## src/rtl/audio_stereo_packer.sv

```systemverilog
// Pairs an interleaved L/R mono sample stream into stereo frames with valid/ready on both sides.
// Channel-order faults (stray right, repeated left) are dropped/overwritten, pulsed and counted.
module audio_stereo_packer #(
    parameter int audio_width       = 32,
    parameter int error_count_width = 8
) (
    input  logic                         clk,
    input  logic                         nreset,
    input  logic                         i_valid,
    output logic                         i_ready,
    input  logic                         i_is_left,
    input  logic [audio_width-1:0]       i_audio,
    output logic                         o_valid,
    input  logic                         o_ready,
    output logic [audio_width-1:0]       o_left,
    output logic [audio_width-1:0]       o_right,
    output logic                         o_sync_error,
    output logic [error_count_width-1:0] o_error_count
);

    typedef enum logic {HOLD_EMPTY = 1'b0, HOLD_LEFT = 1'b1} state_t;

    state_t                         state_q, state_d;
    logic [audio_width-1:0]         left_hold_q, left_hold_d;
    logic                           o_valid_q, o_valid_d;
    logic [audio_width-1:0]         o_left_q, o_left_d;
    logic [audio_width-1:0]         o_right_q, o_right_d;
    logic                           sync_error_q, sync_error_d;
    logic [error_count_width-1:0]   error_count_q, error_count_d;

    logic have_left;
    logic in_xfer;
    logic out_xfer;
    logic fault;
    logic frame_wr;

    assign have_left = (state_q == HOLD_LEFT);
    // Stall only when a right sample could need the output slot; applied to left too for uniformity.
    assign i_ready   = !(have_left && o_valid_q && !o_ready);
    assign in_xfer   = i_valid && i_ready;
    assign out_xfer  = o_valid_q && o_ready;

    always_comb begin
        state_d     = state_q;
        left_hold_d = left_hold_q;
        fault       = 1'b0;
        frame_wr    = 1'b0;
        if (in_xfer) begin
            if (i_is_left) begin
                left_hold_d = i_audio;
                state_d     = HOLD_LEFT;
                fault       = have_left;
            end else if (have_left) begin
                frame_wr = 1'b1;
                state_d  = HOLD_EMPTY;
            end else begin
                fault = 1'b1;
            end
        end
    end

    always_comb begin
        o_valid_d = o_valid_q;
        o_left_d  = o_left_q;
        o_right_d = o_right_q;
        // A new frame written during a drain keeps the slot occupied.
        if (frame_wr) begin
            o_valid_d = 1'b1;
            o_left_d  = left_hold_q;
            o_right_d = i_audio;
        end else if (out_xfer) begin
            o_valid_d = 1'b0;
        end
    end

    always_comb begin
        sync_error_d  = fault;
        error_count_d = error_count_q;
        if (fault && (error_count_q != {error_count_width{1'b1}}))
            error_count_d = error_count_q + error_count_width'(1);
    end

    always_ff @(posedge clk or negedge nreset) begin
        if (!nreset) begin
            state_q       <= HOLD_EMPTY;
            left_hold_q   <= '0;
            o_valid_q     <= 1'b0;
            o_left_q      <= '0;
            o_right_q     <= '0;
            sync_error_q  <= 1'b0;
            error_count_q <= '0;
        end else begin
            state_q       <= state_d;
            left_hold_q   <= left_hold_d;
            o_valid_q     <= o_valid_d;
            o_left_q      <= o_left_d;
            o_right_q     <= o_right_d;
            sync_error_q  <= sync_error_d;
            error_count_q <= error_count_d;
        end
    end

    assign o_valid       = o_valid_q;
    assign o_left        = o_left_q;
    assign o_right       = o_right_q;
    assign o_sync_error  = sync_error_q;
    assign o_error_count = error_count_q;

endmodule

```

## config.mk

```make
export PLATFORM = ihp-sg13g2
export DESIGN_NAME = audio_stereo_packer
export DESIGN_NICKNAME = d
export VERILOG_FILES = /design/src/rtl/audio_stereo_packer.sv
export SDC_FILE = /design/constraint.sdc
export NUM_CORES = 1
export LEC_CHECK = 0
export BUFFER_PORTS_ARGS = -buffer_cell sg13g2_buf_4
export CELL_PAD_IN_SITES_DETAIL_PLACEMENT = 1
export CELL_PAD_IN_SITES_GLOBAL_PLACEMENT = 1
export CORE_ASPECT_RATIO = 2
export CORE_MARGIN = 20
export CORE_UTILIZATION = 30
export DETAILED_ROUTE_END_ITERATION = 6
export PLACE_DENSITY_LB_ADDON = 0.08
export SLEW_MARGIN = 5
export SYNTH_ARGS = -nofsm -noshare
export SYNTH_HDL_FRONTEND = slang
export SYNTH_SLANG_ARGS = --single-unit
```

## constraint.sdc

```tcl
create_clock -name clk -period 2.18 [get_ports clk]
set_input_delay 0 -clock clk [delete_from_list [all_inputs] [get_ports clk]]
set_output_delay 0 -clock clk [all_outputs]
set_load 0.03 [all_outputs]
```

## ihp-sg13g2_excerpts/config.mk

```make
# From ihp-sg13g2/config.mk (excerpt)
# A value set with ?= is a default, which the design's own settings replace.
export DONT_USE_CELLS += \
sg13g2_lgcp_1 \
sg13g2_sighold \
sg13g2_slgcp_1 \
sg13g2_dfrbp_2
export MIN_ROUTING_LAYER    ?= Metal2
export MAX_ROUTING_LAYER    ?= Metal5
```

## ihp-sg13g2_excerpts/tech.lef

```lef
# From ihp-sg13g2/lef/sg13g2_tech.lef (excerpt)
LAYER Metal1
  TYPE ROUTING ;
  DIRECTION HORIZONTAL ;
  PITCH 0.42 ;
  WIDTH 0.16 ;
END Metal1
LAYER Metal2
  TYPE ROUTING ;
  DIRECTION VERTICAL ;
  PITCH 0.48 ;
  WIDTH 0.20 ;
END Metal2
LAYER Metal3
  TYPE ROUTING ;
  DIRECTION HORIZONTAL ;
  PITCH 0.42 ;
  WIDTH 0.20 ;
END Metal3
LAYER Metal4
  TYPE ROUTING ;
  DIRECTION VERTICAL ;
  PITCH 0.48 ;
  WIDTH 0.20 ;
END Metal4
LAYER Metal5
  TYPE ROUTING ;
  DIRECTION HORIZONTAL ;
  PITCH 0.42 ;
  WIDTH 0.20 ;
END Metal5
# From ihp-sg13g2/lef/sg13g2_stdcell.lef (excerpt)
SITE CoreSite
  CLASS CORE ;
  SIZE 0.48 BY 3.78 ;
END CoreSite
```

## ihp-sg13g2_excerpts/setRC.tcl

```tcl
# From ihp-sg13g2/setRC.tcl (excerpt)
# kohm/um and pF/um, for estimates until the routed wires are extracted.
set_layer_rc -layer Metal2 -resistance 2.53519E-03 -capacitance 1.69121E-04
set_layer_rc -layer Metal3 -resistance 1.54329E-03 -capacitance 1.82832E-04
set_layer_rc -layer Metal4 -resistance 6.31424E-04 -capacitance 1.66454E-04
set_layer_rc -layer Metal5 -resistance 6.84051E-04 -capacitance 8.57431E-05
set_wire_rc -signal -resistance 2.07259E-03 -capacitance 1.73072E-04
set_wire_rc -clock -resistance 2.48603E-03 -capacitance 1.44812E-04
```

## ihp-sg13g2_excerpts/cells.lib

```liberty
/* An excerpt, not the whole library; the values are those that the flow read. It holds, for a
   selection of cell families, the type with the most total area after synthesis of the first run.
   It also covers part of the worst setup path after synthesis of the first run. Some of that path's
   arcs have their delay table, with only the index points near the path's slews and loads. Where
   several tables fit an arc's edges, the slowest sets its delay; tables that set no delay on this
   path are left out. The other tables are samples, cut to their first index points. Everything else
   is left out. */
/* ihp-sg13g2/lib/sg13g2_stdcell_typ_1p20V_25C.lib */
library (sg13g2_stdcell_typ_1p20V_25C) {
  delay_model : table_lookup;
  capacitive_load_unit (1,pf);
  leakage_power_unit : "1pW";
  time_unit : "1ns";
  voltage_unit : "1V";
  input_threshold_pct_fall : 50;
  input_threshold_pct_rise : 50;
  nom_temperature : 25;
  nom_voltage : 1.2;
  output_threshold_pct_fall : 50;
  output_threshold_pct_rise : 50;
  slew_lower_threshold_pct_fall : 20;
  slew_lower_threshold_pct_rise : 20;
  slew_upper_threshold_pct_fall : 80;
  slew_upper_threshold_pct_rise : 80;
  operating_conditions (sg13g2_stdcell_typ_1p20V_25C) {
    process : 1;
    temperature : 25;
    voltage : 1.2;
  }
  power_lut_template (POWER_7x7ds1) {
    variable_1 : input_transition_time;
    variable_2 : total_output_net_capacitance;
  }
  lu_table_template (TIMING_DELAY_7x7ds1) {
    variable_1 : input_net_transition;
    variable_2 : total_output_net_capacitance;
  }
  power_lut_template (passive_POWER_7x1ds1) {
    variable_1 : input_transition_time;
  }
  cell (sg13g2_buf_1) {
    area : 7.2576;
    pin (X) {
      direction : "output";
      function : "A";
      max_capacitance : 0.3;
      timing () {
        related_pin : "A";
        timing_sense : positive_unate;
        timing_type : combinational;
        cell_rise (TIMING_DELAY_7x7ds1) {
          index_1 ("0.0186, 0.0966");
          index_2 ("0.001, 0.0234, 0.039");
          values ( \
            "0.0497009, 0.115315, 0.158891", \
            "0.0829743, 0.149228, 0.192875" \
          );
        }
      }
    }
    pin (A) {
      direction : "input";
      capacitance : 0.00226339;
      rise_capacitance : 0.00229273;
      fall_capacitance : 0.00223405;
    }
  }
  cell (sg13g2_buf_2) {
    area : 9.072;
    pin (X) {
      direction : "output";
      function : "A";
      max_capacitance : 0.6;
      timing () {
        related_pin : "A";
        timing_sense : positive_unate;
        timing_type : combinational;
        cell_rise (TIMING_DELAY_7x7ds1) {
          index_1 ("0.0186, 0.0966, 0.174");
          index_2 ("0.0468, 0.078");
          values ( \
            "0.126202, 0.169967", \
            "0.164723, 0.20844", \
            "0.190429, 0.234213" \
          );
        }
      }
    }
    pin (A) {
      direction : "input";
      capacitance : 0.00261926;
      rise_capacitance : 0.002663;
      fall_capacitance : 0.00257552;
    }
  }
  cell (sg13g2_buf_4) {
    area : 14.5152;
    cell_leakage_power : 337.354;
    pin (X) {
      direction : "output";
      function : "A";
      max_capacitance : 1.2;
    }
    pin (A) {
      direction : "input";
      capacitance : 0.00370215;
      rise_capacitance : 0.0038592;
      fall_capacitance : 0.00354511;
    }
  }
  cell (sg13g2_dfrbpq_1) {
    area : 48.9888;
    cell_leakage_power : 510.516;
    pin (Q) {
      direction : "output";
      function : "IQ";
      max_capacitance : 0.3;
      timing () {
        related_pin : "CLK";
        timing_sense : non_unate;
        timing_type : rising_edge;
        cell_rise (TIMING_DELAY_7x7ds1) {
          index_1 ("0.0186, 0.0966, 0.174");
          index_2 ("0.0234, 0.039");
          values ( \
            "0.221556, 0.264872", \
            "0.259702, 0.303134", \
            "0.28525, 0.328671" \
          );
        }
      }
    }
    pin (CLK) {
      direction : "input";
      capacitance : 0.00276968;
      rise_capacitance : 0.00296935;
      fall_capacitance : 0.00253673;
      internal_power () {
        rise_power (passive_POWER_7x1ds1) {
          index_1 ("0.0186, 0.0966");
          values ( \
            "0.0110468, 0.0106605" \
          );
        }
      }
    }
    pin (D) {
      direction : "input";
      capacitance : 0.00141962;
      rise_capacitance : 0.00140953;
      fall_capacitance : 0.00142972;
    }
    pin (RESET_B) {
      direction : "input";
      capacitance : 0.00508666;
      rise_capacitance : 0.00509659;
      fall_capacitance : 0.00507838;
    }
    ff (IQ,IQN) {
      clear : "RESET_B'";
      clocked_on : "CLK";
      next_state : "D";
    }
  }
  cell (sg13g2_inv_1) {
    area : 5.4432;
    cell_leakage_power : 63.0032;
    pin (Y) {
      direction : "output";
      function : "!(A)";
      max_capacitance : 0.3;
    }
    pin (A) {
      direction : "input";
      capacitance : 0.00286745;
      rise_capacitance : 0.0029192;
      fall_capacitance : 0.00281571;
    }
  }
  cell (sg13g2_mux2_1) {
    area : 18.144;
    cell_leakage_power : 246.339;
    pin (X) {
      direction : "output";
      function : "(!S*A0)+(S*A1)";
      max_capacitance : 0.3;
      timing () {
        related_pin : "S";
        timing_sense : negative_unate;
        timing_type : combinational;
        when : "(A0 * !A1)";
        cell_fall (TIMING_DELAY_7x7ds1) {
          index_1 ("0.0966, 0.174");
          index_2 ("0.001, 0.0234, 0.039");
          values ( \
            "0.171992, 0.237997, 0.274246", \
            "0.193266, 0.259153, 0.295551" \
          );
        }
      }
      internal_power () {
        related_pin : "S";
        rise_power (POWER_7x7ds1) {
          index_1 ("0.0186, 0.0966");
          index_2 ("0.001, 0.0234");
          values ( \
            "0.00907677, 0.00945737", \
            "0.00898543, 0.00934673" \
          );
        }
      }
    }
    pin (A0) {
      direction : "input";
      capacitance : 0.00278055;
      rise_capacitance : 0.00282301;
      fall_capacitance : 0.00273808;
    }
    pin (A1) {
      direction : "input";
      capacitance : 0.00288461;
      rise_capacitance : 0.0029269;
      fall_capacitance : 0.00284232;
    }
    pin (S) {
      direction : "input";
      capacitance : 0.00505031;
      rise_capacitance : 0.00509659;
      fall_capacitance : 0.00500403;
    }
  }
  cell (sg13g2_nand2_1) {
    area : 7.2576;
    cell_leakage_power : 81.2456;
    pin (Y) {
      direction : "output";
      function : "!(A*B)";
      max_capacitance : 0.3;
    }
    pin (A) {
      direction : "input";
      capacitance : 0.00288593;
      rise_capacitance : 0.00292764;
      fall_capacitance : 0.00284422;
    }
    pin (B) {
      direction : "input";
      capacitance : 0.00297812;
      rise_capacitance : 0.00309603;
      fall_capacitance : 0.0028602;
    }
  }
  cell (sg13g2_nand3_1) {
    area : 9.072;
    pin (Y) {
      direction : "output";
      function : "!(A*B*C)";
      max_capacitance : 0.3;
      timing () {
        related_pin : "C";
        timing_sense : negative_unate;
        timing_type : combinational;
        cell_rise (TIMING_DELAY_7x7ds1) {
          index_1 ("0.0966, 0.174, 0.3294, 0.6408");
          index_2 ("0.001, 0.0234");
          values ( \
            "0.0617536, 0.139592", \
            "0.0792797, 0.175198", \
            "0.102656, 0.231595", \
            "0.132787, 0.314283" \
          );
        }
      }
    }
    pin (A) {
      direction : "input";
      capacitance : 0.00287977;
      rise_capacitance : 0.00291574;
      fall_capacitance : 0.0028438;
    }
    pin (B) {
      direction : "input";
      capacitance : 0.00300949;
      rise_capacitance : 0.00311491;
      fall_capacitance : 0.00290407;
    }
    pin (C) {
      direction : "input";
      capacitance : 0.00297917;
      rise_capacitance : 0.00310025;
      fall_capacitance : 0.00285809;
    }
  }
  cell (sg13g2_nand3b_1) {
    area : 12.7008;
    pin (Y) {
      direction : "output";
      function : "!(!A_N*B*C)";
      max_capacitance : 0.3;
      timing () {
        related_pin : "C";
        timing_sense : negative_unate;
        timing_type : combinational;
        cell_fall (TIMING_DELAY_7x7ds1) {
          index_1 ("0.0966, 0.174, 0.3294");
          index_2 ("0.0234, 0.039, 0.0648");
          values ( \
            "0.226951, 0.320666, 0.475036", \
            "0.253028, 0.347963, 0.502714", \
            "0.297875, 0.3982, 0.556315" \
          );
        }
      }
    }
    pin (A_N) {
      direction : "input";
      capacitance : 0.00222256;
      rise_capacitance : 0.00225252;
      fall_capacitance : 0.00219259;
    }
    pin (B) {
      direction : "input";
      capacitance : 0.00297309;
      rise_capacitance : 0.00307879;
      fall_capacitance : 0.00286738;
    }
    pin (C) {
      direction : "input";
      capacitance : 0.00298984;
      rise_capacitance : 0.00311115;
      fall_capacitance : 0.00286853;
    }
  }
}
```

# Word level (Yosys, flattened, before mapping)
# Cells that the tools add are included.
[word_totals] output_inout_bits=75 input_bits=37 elab_cells=27 ff_bits=107
[classes] muxes=9 n_eq_ne=1 n_reduce_logical=9 addsub=1
[ops] op="$mux W1" n=9
[ops] op="$add A8 B1 Y8 const B" n=1
[ops] op="$ne A8 B8 Y1 const B" n=1
[ops] op="$logic_and A1 B1 Y1" n=5
[ops] op="$logic_not A1 Y1" n=2
[ops] op="$reduce_and A2 Y1" n=1
[ops] op="$reduce_bool A2 Y1" n=1

# Depth between registers and ports, before layout
# Gate-level depths: netlist of the first run.
[depth] depth_word=6 depth_mapped=5 depth_no_buf=4

# Least setup slack after synthesis of the first run
# No wires, ideal clock.
[synth_timing] path_kind="reg2reg" from="register o_valid_q (netlist: o_valid)" to="register left_hold_q[0]" path_slack_ns=0.935 setup_ns=0.122 t_required_ns=2.058 n_path_buf=2 path_stages_with_launch=6 arrival_ns=1.124 cell_sequence="dfrbpq_1 -> nand3b_1 -> nand3_1 -> buf_1 -> buf_2 -> mux2_1"
[synth_via] elab_chain_len=5
[synth_lines] item="start, declared" line_no="25" source="logic o_valid_q, o_valid_d;"
[synth_lines] item="start signal, assigned" line_no="95" source="o_valid_q <= o_valid_d;"
[synth_lines] item="$logic_and A1 B1 Y1 (2 in a row)" line_no="39" source="assign i_ready = !(have_left && o_valid_q && !o_ready);"
[synth_lines] item="$logic_not A1 Y1" line_no="39"
[synth_lines] item="net i_ready" line_no="10" source="output logic i_ready,"
[synth_lines] item="$logic_and A1 B1 Y1" line_no="40" source="assign in_xfer = i_valid && i_ready;"
[synth_lines] item="$reduce_and A2 Y1 (no line)"
[synth_lines] item="end signal, assigned" line_no="94" source="left_hold_q <= left_hold_d;"
[synth_lines] item="end, declared" line_no="24" source="logic [audio_width-1:0] left_hold_q, left_hold_d;"
# The timed path passes the listed nets, and every way through them passes these cells.
# A chain may end at the register's enable or synchronous reset.

# Worst setup path in the final report of the first run
[layout_timing] from="register o_valid_q (netlist: o_valid)" to="register o_left_q[27] (netlist: o_left[27])"
[layout_via] elab_chain_len=5
[layout_lines] item="$logic_and A1 B1 Y1 (2 in a row)" line_no="39"
[layout_lines] item="$logic_not A1 Y1" line_no="39"
[layout_lines] item="$logic_and A1 B1 Y1" line_no="40"
[layout_lines] item="$mux W1" line_no="48" source="if (in_xfer) begin"
[layout_lines] item="end signal, assigned" line_no="96" source="o_left_q <= o_left_d;"
[layout_lines] item="end, declared" line_no="26" source="logic [audio_width-1:0] o_left_q, o_left_d;"
# Every way passes these cells.

# Cells and area after synthesis of the first run, for the excerpt's cell types
[synth_cells_by_type] lib_cell="dfrbpq_1" n=107 total_area_um2=5241.8
[synth_cells_by_type] lib_cell="mux2_1" n=101 total_area_um2=1832.5
[synth_cells_by_type] lib_cell="buf_4" n=6 total_area_um2=87.1
[synth_cells_by_type] lib_cell="buf_2" n=4 total_area_um2=36.3
[synth_cells_by_type] lib_cell="nand2_1" n=5 total_area_um2=36.3
[synth_cells_by_type] lib_cell="inv_1" n=6 total_area_um2=32.7
[synth_cells_by_type] lib_cell="nand3_1" n=2 total_area_um2=18.1
[synth_cells_by_type] lib_cell="nand3b_1" n=1 total_area_um2=12.7
[synth_cells_by_type] lib_cell="buf_1" n=1 total_area_um2=7.3
[synth_cells_by_type] lib_cell="types not in the excerpt (13)" n=25 total_area_um2=246.7
[synth_cells_by_type] lib_cell="total" n=258 total_area_um2=7551.5

# Cell delays on the worst setup path before layout of the first run
# No wires, ideal clock.
[synth_path_start] path_kind="reg2reg" launch_clock_arrival_ns=0.0000
[synth_arcs] lib_cell="dfrbpq_1" arc="CLK -> Q" edge_in_out="rise -> rise" input_slew_ns=0.0000 fanout=3 output_load_pF=0.0362 cell_delay_ns=0.2481 t_out_ns=0.2481
[synth_arcs] lib_cell="nand3b_1" arc="C -> Y" edge_in_out="rise -> fall" input_slew_ns=0.1546 fanout=2 output_load_pF=0.0329 cell_delay_ns=0.3039 t_out_ns=0.5520
[synth_arcs] lib_cell="nand3_1" arc="C -> Y" edge_in_out="fall -> rise" input_slew_ns=0.2929 fanout=1 output_load_pF=0.0023 cell_delay_ns=0.1042 t_out_ns=0.6562
[synth_arcs] lib_cell="buf_1" arc="A -> X" edge_in_out="rise -> rise" input_slew_ns=0.0779 fanout=5 output_load_pF=0.0182 cell_delay_ns=0.1257 t_out_ns=0.7818
[synth_arcs] lib_cell="buf_2" arc="A -> X" edge_in_out="rise -> rise" input_slew_ns=0.0838 fanout=10 output_load_pF=0.0510 cell_delay_ns=0.1642 t_out_ns=0.9461
[synth_arcs] lib_cell="mux2_1" arc="S -> X" edge_in_out="rise -> fall" input_slew_ns=0.1128 fanout=1 output_load_pF=0.0014 cell_delay_ns=0.1777 t_out_ns=1.1238
[synth_capture] arrival_ns=1.1238 t_required_ns=2.0583 path_slack_ns=0.9345

==> PnR_summary.wiki, run 1 <==
{| class="wikitable"
! Metric !! Value
|-
| Setup repair after global routing missed its margin || false
|-
| Via count of the routed design || between 2000 and 3000
|-
| Bufs and invs on worst path || 2
|-
| Clock skew || approximately 0.0065 ns
|-
| Beginning of the worst register-to-register path || o_valid$_DFFE_PN0P_
|-
| Beginning of the worst hold path || i_audio[11]
|-
| DIE WIDTH || between 150 and 200 um
|-
| Commonest non-fill, non-tap cell in the layout || buf_4
|-
| Sequential share of the synthesized area || 69.4%
|-
| Leftover overflow at the end of global routing || 0
|-
| Final setup violation count || 0
|-
| CP top delay family || simple AND/OR/NAND/NOR gates
|-
| Avg Synthesized Cell Area || just under 30 sq um
|-
| Worst setup path startpoint || o_valid$_DFFE_PN0P_
|-
| Part of the cycle the worst path needs || 60.6%
|-
| Die outline height || 264 um
|-
| Root Driver || buf_8
|-
| Antenna diode count || 0
|-
| Leakage power || between 900 and 1000 nW
|-
| Average wire per standard cell || 32.9 um
|-
| Yosys synthesis warning count || 1
|-
| Quantity of I/O buffers inserted on ports || between 100 and 150
|-
| Power, Total || 6.64 mW
|-
| Worst path arrival time || approximately 1.5 ns
|-
| Clock-pin slew on the worst setup and hold paths || 0.03 ns
|-
| Measured slew at the worst slew-check pin || approximately 0.38 ns
|-
| Final HPWL from detailed placement || ~12000 um
|-
| Core area || 24500 sq um
|-
| Worst-case vdd ir drop || around 0.0058 V
|-
| Final hold violation count || 0
|-
| Initial cell density of the core || between 30% and 40%
|-
| Synthesized netlist cell count || 258
|-
| Via count of the first global-routing pass || 3128
|-
| Type of destination of the critical path || flip-flop
|-
| TritonCTS clock tree || done
|-
| Delay contributed by the slowest stage of the critical path || 0.37 ns
|-
| Status || complete, but fails checks
|-
| Cell Pwr Density || just over 600 nW/um^2
|-
| Critical path class || flip-flop to flip-flop
|-
| Max frequency || 756 MHz
|-
| Count of inserted tapcells || 0
|-
| Number of max-slew violations in the final report || 0
|-
| Overall die area || approximately 40000 sq um
|-
| Netlist area before placement || 7550 sq um
|-
| Num Clock Sinks || around 110
|-
| Row Count || 58
|-
| Post-route antenna net violation count || 0
|-
| Clock period minus worst slack || 1.32 ns
|-
| Number of design rule violations left after detail routing || 0
|-
| Depth of the CTS H-tree || 4
|-
| Violated checks || max-fanout violations
|-
| Chain of cells forming the critical path || nand2b_1 -> nand4_1 -> buf_4 -> buf_1 -> mux2_1
|-
| Final standard cell count with taps included and fillers excluded || 449
|-
| Syn-to-layout area delta || 41.3%
|-
| Number of setup buffers added after CTS || 0
|-
| Commonest non-fill, non-tap cells in the layout || buf_4 (114), dfrbpq_1 (107), mux2_1 (101)
|-
| Num CTS Buffers || 17
|-
| Highest fanout seen on the critical path || 8
|-
| Overall routed net length || roughly 15000 um
|-
| Post-placement cell count || 391
|-
| Final Net Count || slightly below 500
|-
| Post-cts repair resize count || 0
|-
| Max-fanout violation count || 1
|-
| Synthesized net count || roughly 300
|-
| First-pass iteration count of the detailed router || 4
|-
| Top-level I/O count || 112
|-
| Maxcap violations || 0
|-
| Flop and latch count out of synthesis || 107
|-
| Critical path startpoint category || flip-flop
|-
| Final setup TNS || 0 ns
|-
| Layout cell share with drive strength beyond 1 || between 30% and 40%
|-
| Antenna violations before repair || 0
|-
| Number of buffers on the longest clock path || 2
|-
| Source-to-sink clock delay at the later pin of the worst-skew pair || roughly 0.30 ns
|-
| GR Util All Layers || under 10%
|-
| Post-detailed-route via-to-cell ratio || 5.73
|-
| Distinct cells, synth || 22
|-
| Number of DRC markers in iteration 0 || between 60 and 70
|-
| Weighted congestion at the end of routability-driven global placement || approximately 0.55
|-
| R2r setup slk || between 0.8 and 0.9 ns
|-
| Required arrival time at the worst endpoint || 2.36 ns
|-
| CTS Hold Buffers Added || 36
|-
| Global-route wire length before repair || 23100 um
|-
| Pin count of the biggest net entering global routing || 17
|-
| Worst hold path type || primary input to flip-flop
|-
| Relative max-transition margin || between 80% and 90%
|-
| Slowest stage cell, crit path || nand4_1
|}
-- cells in the mapped netlist --
| master | count | area share [%] |
|---|---|---|
| a21o_1 | 2 | 0.34 |
| a21oi_1 | 2 | 0.24 |
| a22oi_1 | 1 | 0.14 |
| and2_1 | 2 | 0.24 |
| and4_1 | 1 | 0.19 |
| buf_1 | 1 | 0.096 |
| buf_2 | 4 | 0.48 |
| buf_4 | 6 | 1.2 |
| dfrbpq_1 | 107 | 69 |
| inv_1 | 6 | 0.43 |
| mux2_1 | 101 | 24 |
| nand2_1 | 5 | 0.48 |
| nand2b_1 | 2 | 0.24 |
| nand3_1 | 2 | 0.24 |
| nand3b_1 | 1 | 0.17 |
| nand4_1 | 3 | 0.43 |
| nor2_1 | 4 | 0.38 |
| nor3_1 | 2 | 0.24 |
| nor4_1 | 1 | 0.14 |
| o21ai_1 | 3 | 0.36 |
| or2_1 | 1 | 0.12 |
| xor2_1 | 1 | 0.19 |
-- registers in the layout, summed over array words and instances (netlist names) --
name,count
left_hold_q,32
o_error_count,8
o_valid,1
o_sync_error,1
o_left,32
o_right,32
have_left,1
-- worst register-to-register path, stage by stage (launching register included) --
cell,delay [ns]
dfrbpq_1,0.19
nand2b_1,0.10
nand4_1,0.37
buf_4,0.21
buf_1,0.17
mux2_1,0.17
-- power breakdown --
part           switching (mW)  internal (mW)  total, mW
logic                   0.678          0.748       1.43
registers               0.218           3.33       3.55
clock network           0.558           1.10       1.66
total                    1.45           5.18       6.64
-- kinds of logic (layout without fill, tap and decap cells) --
logic type                count (synthesis)  in the layout  share of synthesized area, %
and+or+nand+nor                          24             24                          2.88
AOI/OAI and AO/OA                         8              8                          1.08
xor gates and xnor gates                  1              1                         0.192
DFF                                     107            107                          69.4
buffers and inverters                    17            208                          2.16
muxes                                   101            101                          24.3
-- per-layer routing --
metal / up-vias / GRT usage [%] / part of all wire (%) / routed length (um)
Metal1: 1385 / - / - / -
Metal2: 1184 / 12.6 / 51 / 7510
Metal3: 4 / 9.23 / 49 / 7240
Metal4: 0 / 0 / 0.088 / 13
Metal5: - / 0 / 0 / 0
-- area by class of cell --
| class | count | area, sq um |
|---|---|---|
| repair buffers | 180 | 2470 |
| inverters | 6 | 32.7 |
| clock buffers | 17 | 749 |
| multi-input cells | 134 | 2150 |
| flip-flops and latches | 107 | 5240 |
| fillers | 1496 | 13900 |
| clock inverters | 5 | 27.2 |
-- path summary, 6_finish.rpt --
path	to	depth (start not counted)
max	o_left[27]$_DFFE_PN0P_	5
min	o_right[11]$_DFFE_PN0P_	3
max reg2reg	o_left[27]$_DFFE_PN0P_	5
max in group asynchronous	left_hold_q[29]$_DFFE_PN0P_	5
min reg2reg	o_left[21]$_DFFE_PN0P_	1
min in group asynchronous	o_right[21]$_DFFE_PN0P_	2
-- through the flow --
step	setup WS, ns	util [%]	cell area [sq um]	hold slack, ns
after global placement	0.888	37.9	9300	0.198
after CTS	0.764	43.5	10700	0.249
after global routing	0.682	43.5	10700	0.248
final	0.858	43.5	10700	0.278
after detailed placement	0.750	37.9	9300	0.200
after floorplan	0.935	-	7550	0.0970
(Power assumes the default switching activity.)
==> inputs of run 2 (changes only) <==
--- a/config.mk
+++ b/config.mk
@@ -5,6 +5,7 @@
 export SDC_FILE = /design/constraint.sdc
 export NUM_CORES = 1
 export LEC_CHECK = 0
+export ABC_AREA = 1
 export BUFFER_PORTS_ARGS = -buffer_cell sg13g2_buf_4
 export CELL_PAD_IN_SITES_DETAIL_PLACEMENT = 1
 export CELL_PAD_IN_SITES_GLOBAL_PLACEMENT = 1
==> constraint.sdc (replaced) <==
create_clock -name clk -period 1.08 [get_ports clk]
set_input_delay 0 -clock clk [delete_from_list [all_inputs] [get_ports clk]]
set_output_delay 0 -clock clk [all_outputs]
set_load 0.03 [all_outputs]
==> run 2 against run 1 <==
Net effect:
- the run still ends with max-fanout violations unresolved
- register-to-register slack got worse by 0.77 ns
- cell count rose by 32%
- clock-buffer cell count rose by 10
- clock power rose by 110%
- utilization rose by 1.2 points
- via count rose by 22%
- die area rose by 1.7%
- clock skew fell by 0.0014 ns
- setup slack got worse by 0.77 ns
- maximum frequency rose by 33%
- critical path type unchanged
- largest power group unchanged
==> PnR_summary.wiki, run 2 <==
{| class="wikitable"
! Metric !! Value
|-
| Relative max-transition margin || 89.7% (+5.0 points)
|-
| Leftover overflow at the end of global routing || 0 (unchanged)
|-
| Num CTS Buffers || 17 (unchanged)
|-
| Beginning of the worst hold path || i_is_left
|-
| Setup repair after global routing missed its margin || true
|-
| Die outline height || 267 um (+0.91%)
|-
| Flop and latch count out of synthesis || 107 (unchanged)
|-
| Max frequency || 1000 MHz (+33%)
|-
| Net switching power of the design || 2.96 mW (+100%)
|-
| Antenna violations before repair || 0 (unchanged)
|-
| Max-fanout violation count || 1 (unchanged)
|-
| Length of routed Metal4 wiring || 49 um (+280%)
|-
| Clock-pin slew on the worst setup and hold paths || 0.03 ns (about the same)
|-
| Final setup violation count || 0 (unchanged)
|-
| Highest-utilization routing layer at the global route stage || Metal2
|-
| Avg Synthesized Cell Area || 20.7 sq um (-29%)
|-
| Overall die area || 40900 sq um (+1.7%)
|-
| Net switching share of the total power || 22.4% (+0.45 points)
|-
| First-pass iteration count of the detailed router || 4 (unchanged)
|-
| Worst-case vdd ir drop || 0.0209 V (+260%)
|-
| Highest fanout seen on the critical path || 8 (unchanged)
|-
| Worst hold path type || primary input to flip-flop
|-
| Root Driver || buf_8
|-
| Cell taking the most area after synthesis || dfrbpq_1
|-
| Commonest non-fill, non-tap cells in the layout || buf_4 (118), dfrbpq_1 (102), nand2_1 (82)
|-
| Number of max-slew violations in the final report || 0 (unchanged)
|-
| CP top delay family || buffers and inverters
|-
| TritonCTS clock tree || done
|-
| Required arrival time at the worst endpoint || 1.26 ns (-1.10 ns)
|-
| Initial cell density of the core || 30.7% (-0.13 points)
|-
| Sequential share of the synthesized area || 67.9% (-1.5 points)
|-
| Row Count || 59 (+1.7%)
|-
| Overall routed net length || 16200 um (+9.7%)
|-
| Delay contributed by the slowest stage of the critical path || 0.19 ns (-0.18 ns)
|-
| Violated checks || max-fanout violations
|-
| Total of fill cells in the finished design || 1635 (+9.3%)
|-
| Worst setup path startpoint || have_left$_DFFE_PN0P_
|-
| Via count of the routed design || 3145 (+22%)
|-
| GR Util All Layers || 5.46% (+0.099 points)
|-
| Power, Total || 13.2 mW (+99%)
|-
| Average wire per standard cell || 27.3 um (-17%)
|-
| Quantity of I/O buffers inserted on ports || 111 (unchanged)
|-
| Area share of the largest cell type after synthesis || 67.9% (-1.5 points)
|-
| Critical path class || flip-flop to flip-flop
|-
| Final hold violation count || 0 (unchanged)
|-
| Layout cell share with drive strength beyond 1 || 28.5% (-1.8 points)
|-
| Leakage power || 921 nW (-2.1%)
|-
| Clock period minus worst slack || 0.996 ns (-0.326 ns)
|-
| Yosys synthesis warning count || 1 (unchanged)
|-
| Chain of cells forming the critical path || nand3b_1 -> nand2_1 -> inv_2 -> nand2_2 -> buf_8 -> buf_4 -> mux2_1
|-
| Top cells by area in the synthesized netlist || dfrbpq_1 (68%), o21ai_1 (8.0%), nand2_1 (7.8%)
|-
| Combinational share of power || 20.3% (-1.2 points)
|-
| Metal3 Usage GRT || 8.63% (-0.60 points)
|-
| Cell Pwr Density || 1180 nW/um^2 (+89%)
|-
| Number of DRC markers in iteration 0 || 104 (+68%)
|-
| Final HPWL from detailed placement || 12800 um (+10%)
|-
| Most instantiated library cell after synthesis || dfrbpq_1
|-
| Number of buffers on the longest clock path || 2 (unchanged)
|-
| Part of the total power dissipated in the clock network || 26.6% (+1.5 points)
|-
| Synthesized netlist cell count || 372 (+44%)
|-
| Beginning of the worst register-to-register path || have_left$_DFFE_PN0P_
|-
| Netlist area before placement || 7710 sq um (+2.2%)
|-
| Synthesized net count || 409 (+39%)
|-
| Post-route antenna net violation count || 0 (unchanged)
|-
| Distinct cells, synth || 21 (-4.5%)
|-
| Num Clock Sinks || 107 (unchanged)
|-
| Status || complete, but fails checks
|-
| Measured slew at the worst slew-check pin || 0.258 ns (-0.125 ns)
|-
| Syn-to-layout area delta || 45.8%
|-
| Antenna diode count || 0 (unchanged)
|-
| Share of total power in sequential cells || 53.0% (-0.5 points)
|-
| Slowest stage cell, crit path || dfrbpq_2
|-
| Source-to-sink clock delay at the later pin of the worst-skew pair || 0.30 ns (about the same)
|-
| Worst path arrival time || 1.17 ns (-0.33 ns)
|-
| Final Net Count || 617 (+28%)
|-
| Final setup TNS || 0 ns (unchanged)
|-
| Commonest non-fill, non-tap cell in the layout || buf_4
|-
| Pin count of the biggest net entering global routing || 17 (unchanged)
|-
| Utilization of the core after routing || 44.7% (+1.2 points)
|-
| Depth of the CTS H-tree || 4 (unchanged)
|-
| Top-level I/O count || 112 (unchanged)
|-
| Maxcap violations || 0 (unchanged)
|-
| Grt Metal4 use || 0% (unchanged)
|-
| Design internal power || 10.3 mW (+98%)
|-
| Metal3 routed WL || 7230 um (-0.15%)
|-
| Bufs and invs on worst path || 3 (+1)
|-
| Wl on Metal2 || 8930 um (+19%)
|-
| Post-detailed-route via-to-cell ratio || 5.30 (-7.5%)
|-
| Ranking of synthesized cells by instance count || dfrbpq_1 (107), nand2_1 (83), o21ai_1 (68), inv_1 (41), mux2_1 (32)
|-
| Clock skew || 0.00514 ns (-0.00138 ns)
|-
| Number of design rule violations left after detail routing || 0 (unchanged)
|-
| Part of the cycle the worst path needs || 92.2% (+32 points)
|-
| DIE WIDTH || 153 um (+0.80%)
|-
| Type of destination of the critical path || flip-flop
|-
| Most common flop cell mapped by yosys || dfrbpq_1
|-
| Critical path startpoint category || flip-flop
|-
| Count of inserted tapcells || 0 (unchanged)
|-
| Global-route wire length before repair || 24800 um (+7.1%)
|-
| Weighted congestion at the end of routability-driven global placement || 0.523 (-4.3%)
|-
| Core area || 25200 sq um (+2.6%)
|-
| Via count of the first global-routing pass || 3511 (+12%)
|-
| Fraction of Metal2 tracks used by global routing || 13.8% (+1.2 points)
|}
[run 2: changes by cell type after synthesis, moves of 5 or more]
cell / before / now
nand2_1: 5 / 83
mux2_1: 101 / 32
buf_4: 6 / 1
buf_2: 4 / 10
inv_1: 6 / 41
o21ai_1: 3 / 68
[run 2: cells by family after synthesis]
logic type | count (synthesis) | synth area share, %
compound gates | 69 | 8.11
xor+xnor | 4 | 0.753
buf+inv | 60 | 5.64
flops | 107 | 67.9
simple gates | 100 | 10.0
mux | 32 | 7.53
[run 2: worst paths after layout]
kind,endpoint,slack (ns),cells past startpoint
max reg2reg,o_left[30]$_DFFE_PN0P_,0.08,7
max in group asynchronous,left_hold_q[23]$_DFFE_PN0P_,0.34,4
min in group asynchronous,o_right[22]$_DFFE_PN0P_,0.32,2
min reg2reg,left_hold_q[20]$_DFFE_PN0P_,0.29,2
max,o_left[30]$_DFFE_PN0P_,0.08,7
min,o_error_count[7]$_DFFE_PN0P_,0.02,4
[run 2: per-layer routing]
metal | up-vias | share of wire [%]
Metal5 | - | 0
Metal4 | 0 | 0.30
Metal3 | 13 | 45
Metal2 | 1400 | 55
Metal1 | 1732 | -
[run 2: power groups by stage]
stage          Clock [mW]  Combinational (mW)  Sequential (mW)
6_report             3.53                2.69             7.02
5_1_grt              3.76                2.90             7.11
4_1_cts              3.61                2.74             7.04
3_5_place_dp            0                2.66             7.08
3_3_place_gp            0                2.61             7.08
2_1_floorplan           0               0.662             7.67
[run 2: cell type report]
cell class	instances	area [sq um]	area share [%]
Sequential cell	107	5250	46.7
Timing Repair Buffer	207	2880	25.6
Multi-Input combinational cell	205	2040	18.1
Clock buffer	27	822	7.31
Inverter	42	232	2.06
Clock inverter	5	27.2	0.242
[run 2: metrics by stage]
step | setup WS [ns] | hold slack (ns) | cell area, sq um | cells
after floorplan | -0.0551 | 0.0738 | 7930 | 372
after CTS | 0.00779 | 0.0190 | 11100 | 586
after global placement | 0.0664 | 0.170 | 9700 | 519
after detailed placement | 0.0290 | 0.169 | 9700 | 519
final | 0.0842 | 0.0238 | 11300 | 593
after global routing | -0.0150 | 0.0175 | 11300 | 593
[run 2: tightest hold or removal path, stage by stage]
cell and delay [ns]:
buf_4 0.06, xnor2_1 0.06, nand2_1 0.09, o21ai_1 0.08
[run 2: repair_timing]
action | 4_1_cts | 5_1_grt
setup buffers | 0 | 7
resized for setup | 0 | 19
hold buffers | 35 | 0
hold endpoints to repair | 67 | 0
setup endpoints to repair | 0 | 56
==> inputs of run 3 (changes only) <==
--- a/config.mk
+++ b/config.mk
@@ -12,8 +12,10 @@
 export CORE_ASPECT_RATIO = 2
 export CORE_MARGIN = 20
 export CORE_UTILIZATION = 30
+export CTS_BUF_LIST = sg13g2_buf_16
 export DETAILED_ROUTE_END_ITERATION = 6
 export PLACE_DENSITY_LB_ADDON = 0.08
+export RECOVER_POWER = 50
 export SLEW_MARGIN = 5
 export SYNTH_ARGS = -nofsm -noshare
 export SYNTH_HDL_FRONTEND = slang
==> constraint.sdc (replaced) <==
create_clock -name clk -period 1.08 [get_ports clk]
set_input_delay 0 -clock clk [delete_from_list [all_inputs] [get_ports clk]]
set_output_delay 0 -clock clk [all_outputs]
set_load 0.005 [all_outputs]
==> run 3 against run 2 <==
Net effect:
- the flow finishes with violations (max-fanout violations, negative setup slack)
- sequential power down 1%
- via count up 2.8%
- sequential cell count unchanged
- clock-buffer cell count down 10
- critical endpoint is now left_hold_q[11]$_DFFE_PN0P_
- largest cell class unchanged
==> PnR_summary.wiki, run 3 (synthesized netlist as in run 2, its figures left out) <==
{| class="wikitable"
! Metric !! Value
|-
| GR Util All Layers || 5.66% (+0.20 points)
|-
| Worst hold path type || primary input to flip-flop
|-
| Max-fanout violation count || 1 (unchanged)
|-
| Weighted congestion at the end of routability-driven global placement || 0.530 (+1.4%)
|-
| Layout cell share with drive strength beyond 1 || 16.4% (-12 points)
|-
| Number of buffers on the longest clock path || 2 (unchanged)
|-
| Overall die area || 40900 sq um (unchanged)
|-
| Via count of the first global-routing pass || 3583 (+2.1%)
|-
| Slowest stage cell, crit path || dlygate4sd3_1
|-
| Root Driver || buf_16
|-
| Num CTS Buffers || 17 (unchanged)
|-
| Required arrival time at the worst endpoint || 1.12 ns (-0.14 ns)
|-
| Worst setup slack after layout || -0.00280 ns (-0.0870 ns)
|-
| Highest fanout seen on the critical path || 8 (unchanged)
|-
| Top-level I/O count || 112 (unchanged)
|-
| CP top delay family || buffers and inverters
|-
| DIE WIDTH || 153 um (unchanged)
|-
| Hold WS || 0.0966 ns (+0.0728 ns)
|-
| Type of destination of the critical path || async pin
|-
| Via count of the routed design || 3232 (+2.8%)
|-
| Maxcap violations || 0 (unchanged)
|-
| Post-route antenna net violation count || 0 (unchanged)
|-
| Leakage power || 903 nW (-1.9%)
|-
| Row Count || 59 (unchanged)
|-
| Clock skew || 0.0149 ns (+0.00976 ns)
|-
| Number of max-slew violations in the final report || 0 (unchanged)
|-
| Quantity of I/O buffers inserted on ports || 111 (unchanged)
|-
| Number of DRC markers in iteration 0 || 110 (+5.8%)
|-
| Overall routed net length || 16700 um (+3.1%)
|-
| Worst path arrival time || 1.12 ns (-0.05 ns)
|-
| Syn-to-layout area delta || 48.2%
|-
| Utilization of the core after routing || 45.4% (+0.71 points)
|-
| Post-detailed-route via-to-cell ratio || 5.46 (+2.9%)
|-
| Core area || 25200 sq um (unchanged)
|-
| Cell repeated most along the worst path || buf_1
|-
| Critical path class || primary input to async pin
|-
| Status || complete, but fails checks
|-
| Commonest non-fill, non-tap cell in the layout || dfrbpq_1
|-
| Initial cell density of the core || 30.7% (unchanged)
|-
| Measured slew at the worst slew-check pin || 0.231 ns (-0.0268 ns)
|-
| Antenna violations before repair || 0 (unchanged)
|-
| Violated checks || max-fanout violations, negative setup slack
|-
| Final HPWL from detailed placement || 13000 um (+1.7%)
|-
| Final setup TNS || -0.00600 ns (-0.00600 ns)
|-
| Max frequency || 924 MHz (-8.0%)
|-
| Source-to-sink clock delay at the later pin of the worst-skew pair || 0.22 ns (-0.08 ns)
|-
| Final setup violation count || 4 (+4)
|-
| Part of the cycle the worst path needs || 100% (+8.1 points)
|-
| Cell Pwr Density || 1080 nW/um^2 (-8.4%)
|-
| Depth of the CTS H-tree || 4 (unchanged)
|-
| TritonCTS clock tree || done
|-
| First-pass iteration count of the detailed router || 4 (unchanged)
|-
| Critical path startpoint category || primary input
|-
| Leftover overflow at the end of global routing || 0 (unchanged)
|-
| Clock period minus worst slack || 1.08 ns (+0.0870 ns)
|-
| Final hold violation count || 0 (unchanged)
|-
| Num Clock Sinks || 107 (unchanged)
|-
| Final Net Count || 626 (+1.5%)
|-
| Count of inserted tapcells || 0 (unchanged)
|-
| Pin count of the biggest net entering global routing || 17 (unchanged)
|-
| Number of design rule violations left after detail routing || 0 (unchanged)
|-
| Delay contributed by the slowest stage of the critical path || 0.35 ns (+0.16 ns)
|-
| Chain of cells forming the critical path || dlygate4sd3_1 -> buf_4 -> dlygate4sd2_1 -> buf_1 -> buf_1
|-
| Setup repair after global routing missed its margin || true
|-
| Global-route wire length before repair || 25600 um (+3.3%)
|-
| Commonest non-fill, non-tap cells in the layout || dfrbpq_1 (105), nand2_1 (79), dlygate4sd2_1 (70)
|-
| Bufs and invs on worst path || 5 (+2)
|-
| Relative max-transition margin || 90.8% (+1.1 points)
|-
| Die outline height || 267 um (unchanged)
|-
| Clock-pin slew on the worst setup and hold paths || 0.03 ns (about the same)
|-
| Average wire per standard cell || 28.2 um (+3.3%)
|-
| Post-placement cell count || 532 (+2.5%)
|-
| Worst-case vdd ir drop || 0.0118 V (-44%)
|-
| Power, Total || 12.3 mW (-6.9%)
|-
| Antenna diode count || 0 (unchanged)
|-
| Final standard cell count with taps included and fillers excluded || 592 (-0.17%)
|}
## run 3: cell count changes in the layout (fill, tap and decap cells not counted), moves of 2 or more
cell           before  now
buf_4             118   40
dlygate4sd2_1       0   70
buf_16             16   22
buf_1              41   44
dfrbpq_1          102  105
dfrbpq_2            5    2
nand2_1            82   79
nand2_2             3    6
buf_2              12   10
## run 3: metal layers
metal	wire length, um	global-route usage, %
Metal2	9090	14.3
Metal5	0	0
Metal3	7620	8.97
Metal4	6	0
## run 3: power by group
group / switching (mW) / total, mW / internal (mW)
combinational: 0.748 / 1.95 / 1.20
sequential: 0.308 / 6.93 / 6.62
clock: 1.15 / 3.44 / 2.28
## run 3: stage by stage
stage / area, sq um / setup WS [ns]
detailed placement: 9840 / 0.00779
floorplan: 7710 / 0.0851
CTS: 11200 / 0.00498
global placement: 9830 / 0.0621
global route: 11400 / -0.0248
finish: 11400 / -0.00280
## run 3: tightest hold or removal path, stage by stage
cell and delay (ns):
buf_4 0.07, nand2_2 0.07, buf_8 0.09, o21ai_1 0.05
## run 3: path summary, 6_finish.rpt
check | startpoint | end | slack, ns | cells past startpoint
setup / recovery | nreset | left_hold_q[11]$_DFFE_PN0P_ | -0.003 | 5
hold / removal | i_is_left | left_hold_q[2]$_DFFE_PN0P_ | 0.1 | 4
setup reg to reg | o_valid$_DFFE_PN0P_ | o_left[6]$_DFFE_PN0P_ | 0.04 | 9
hold reg to reg | o_right[13]$_DFFE_PN0P_ | o_right[13]$_DFFE_PN0P_ | 0.28 | 2
max in group clk | o_valid$_DFFE_PN0P_ | o_left[6]$_DFFE_PN0P_ | 0.04 | 9
min in group asynchronous | nreset | o_left[5]$_DFFE_PN0P_ | 0.38 | 2
## run 3: repair_timing
item | 4_1_cts | 5_1_grt
endpoints found under the hold margin | 64 | 3
setup buffers | 0 | 4
hold buffers | 33 | 1
gates resized for setup | 0 | 37
setup endpoints to repair | 0 | 81
## run 3: layout make-up
type | instances | area, sq um
clock inverter | 5 | 27.2
sequential | 107 | 5250
multi-input combinational | 205 | 2060
inverter | 42 | 236
timing repair buffer | 216 | 3100
clock buffer | 17 | 771
fill | 1617 | 13700
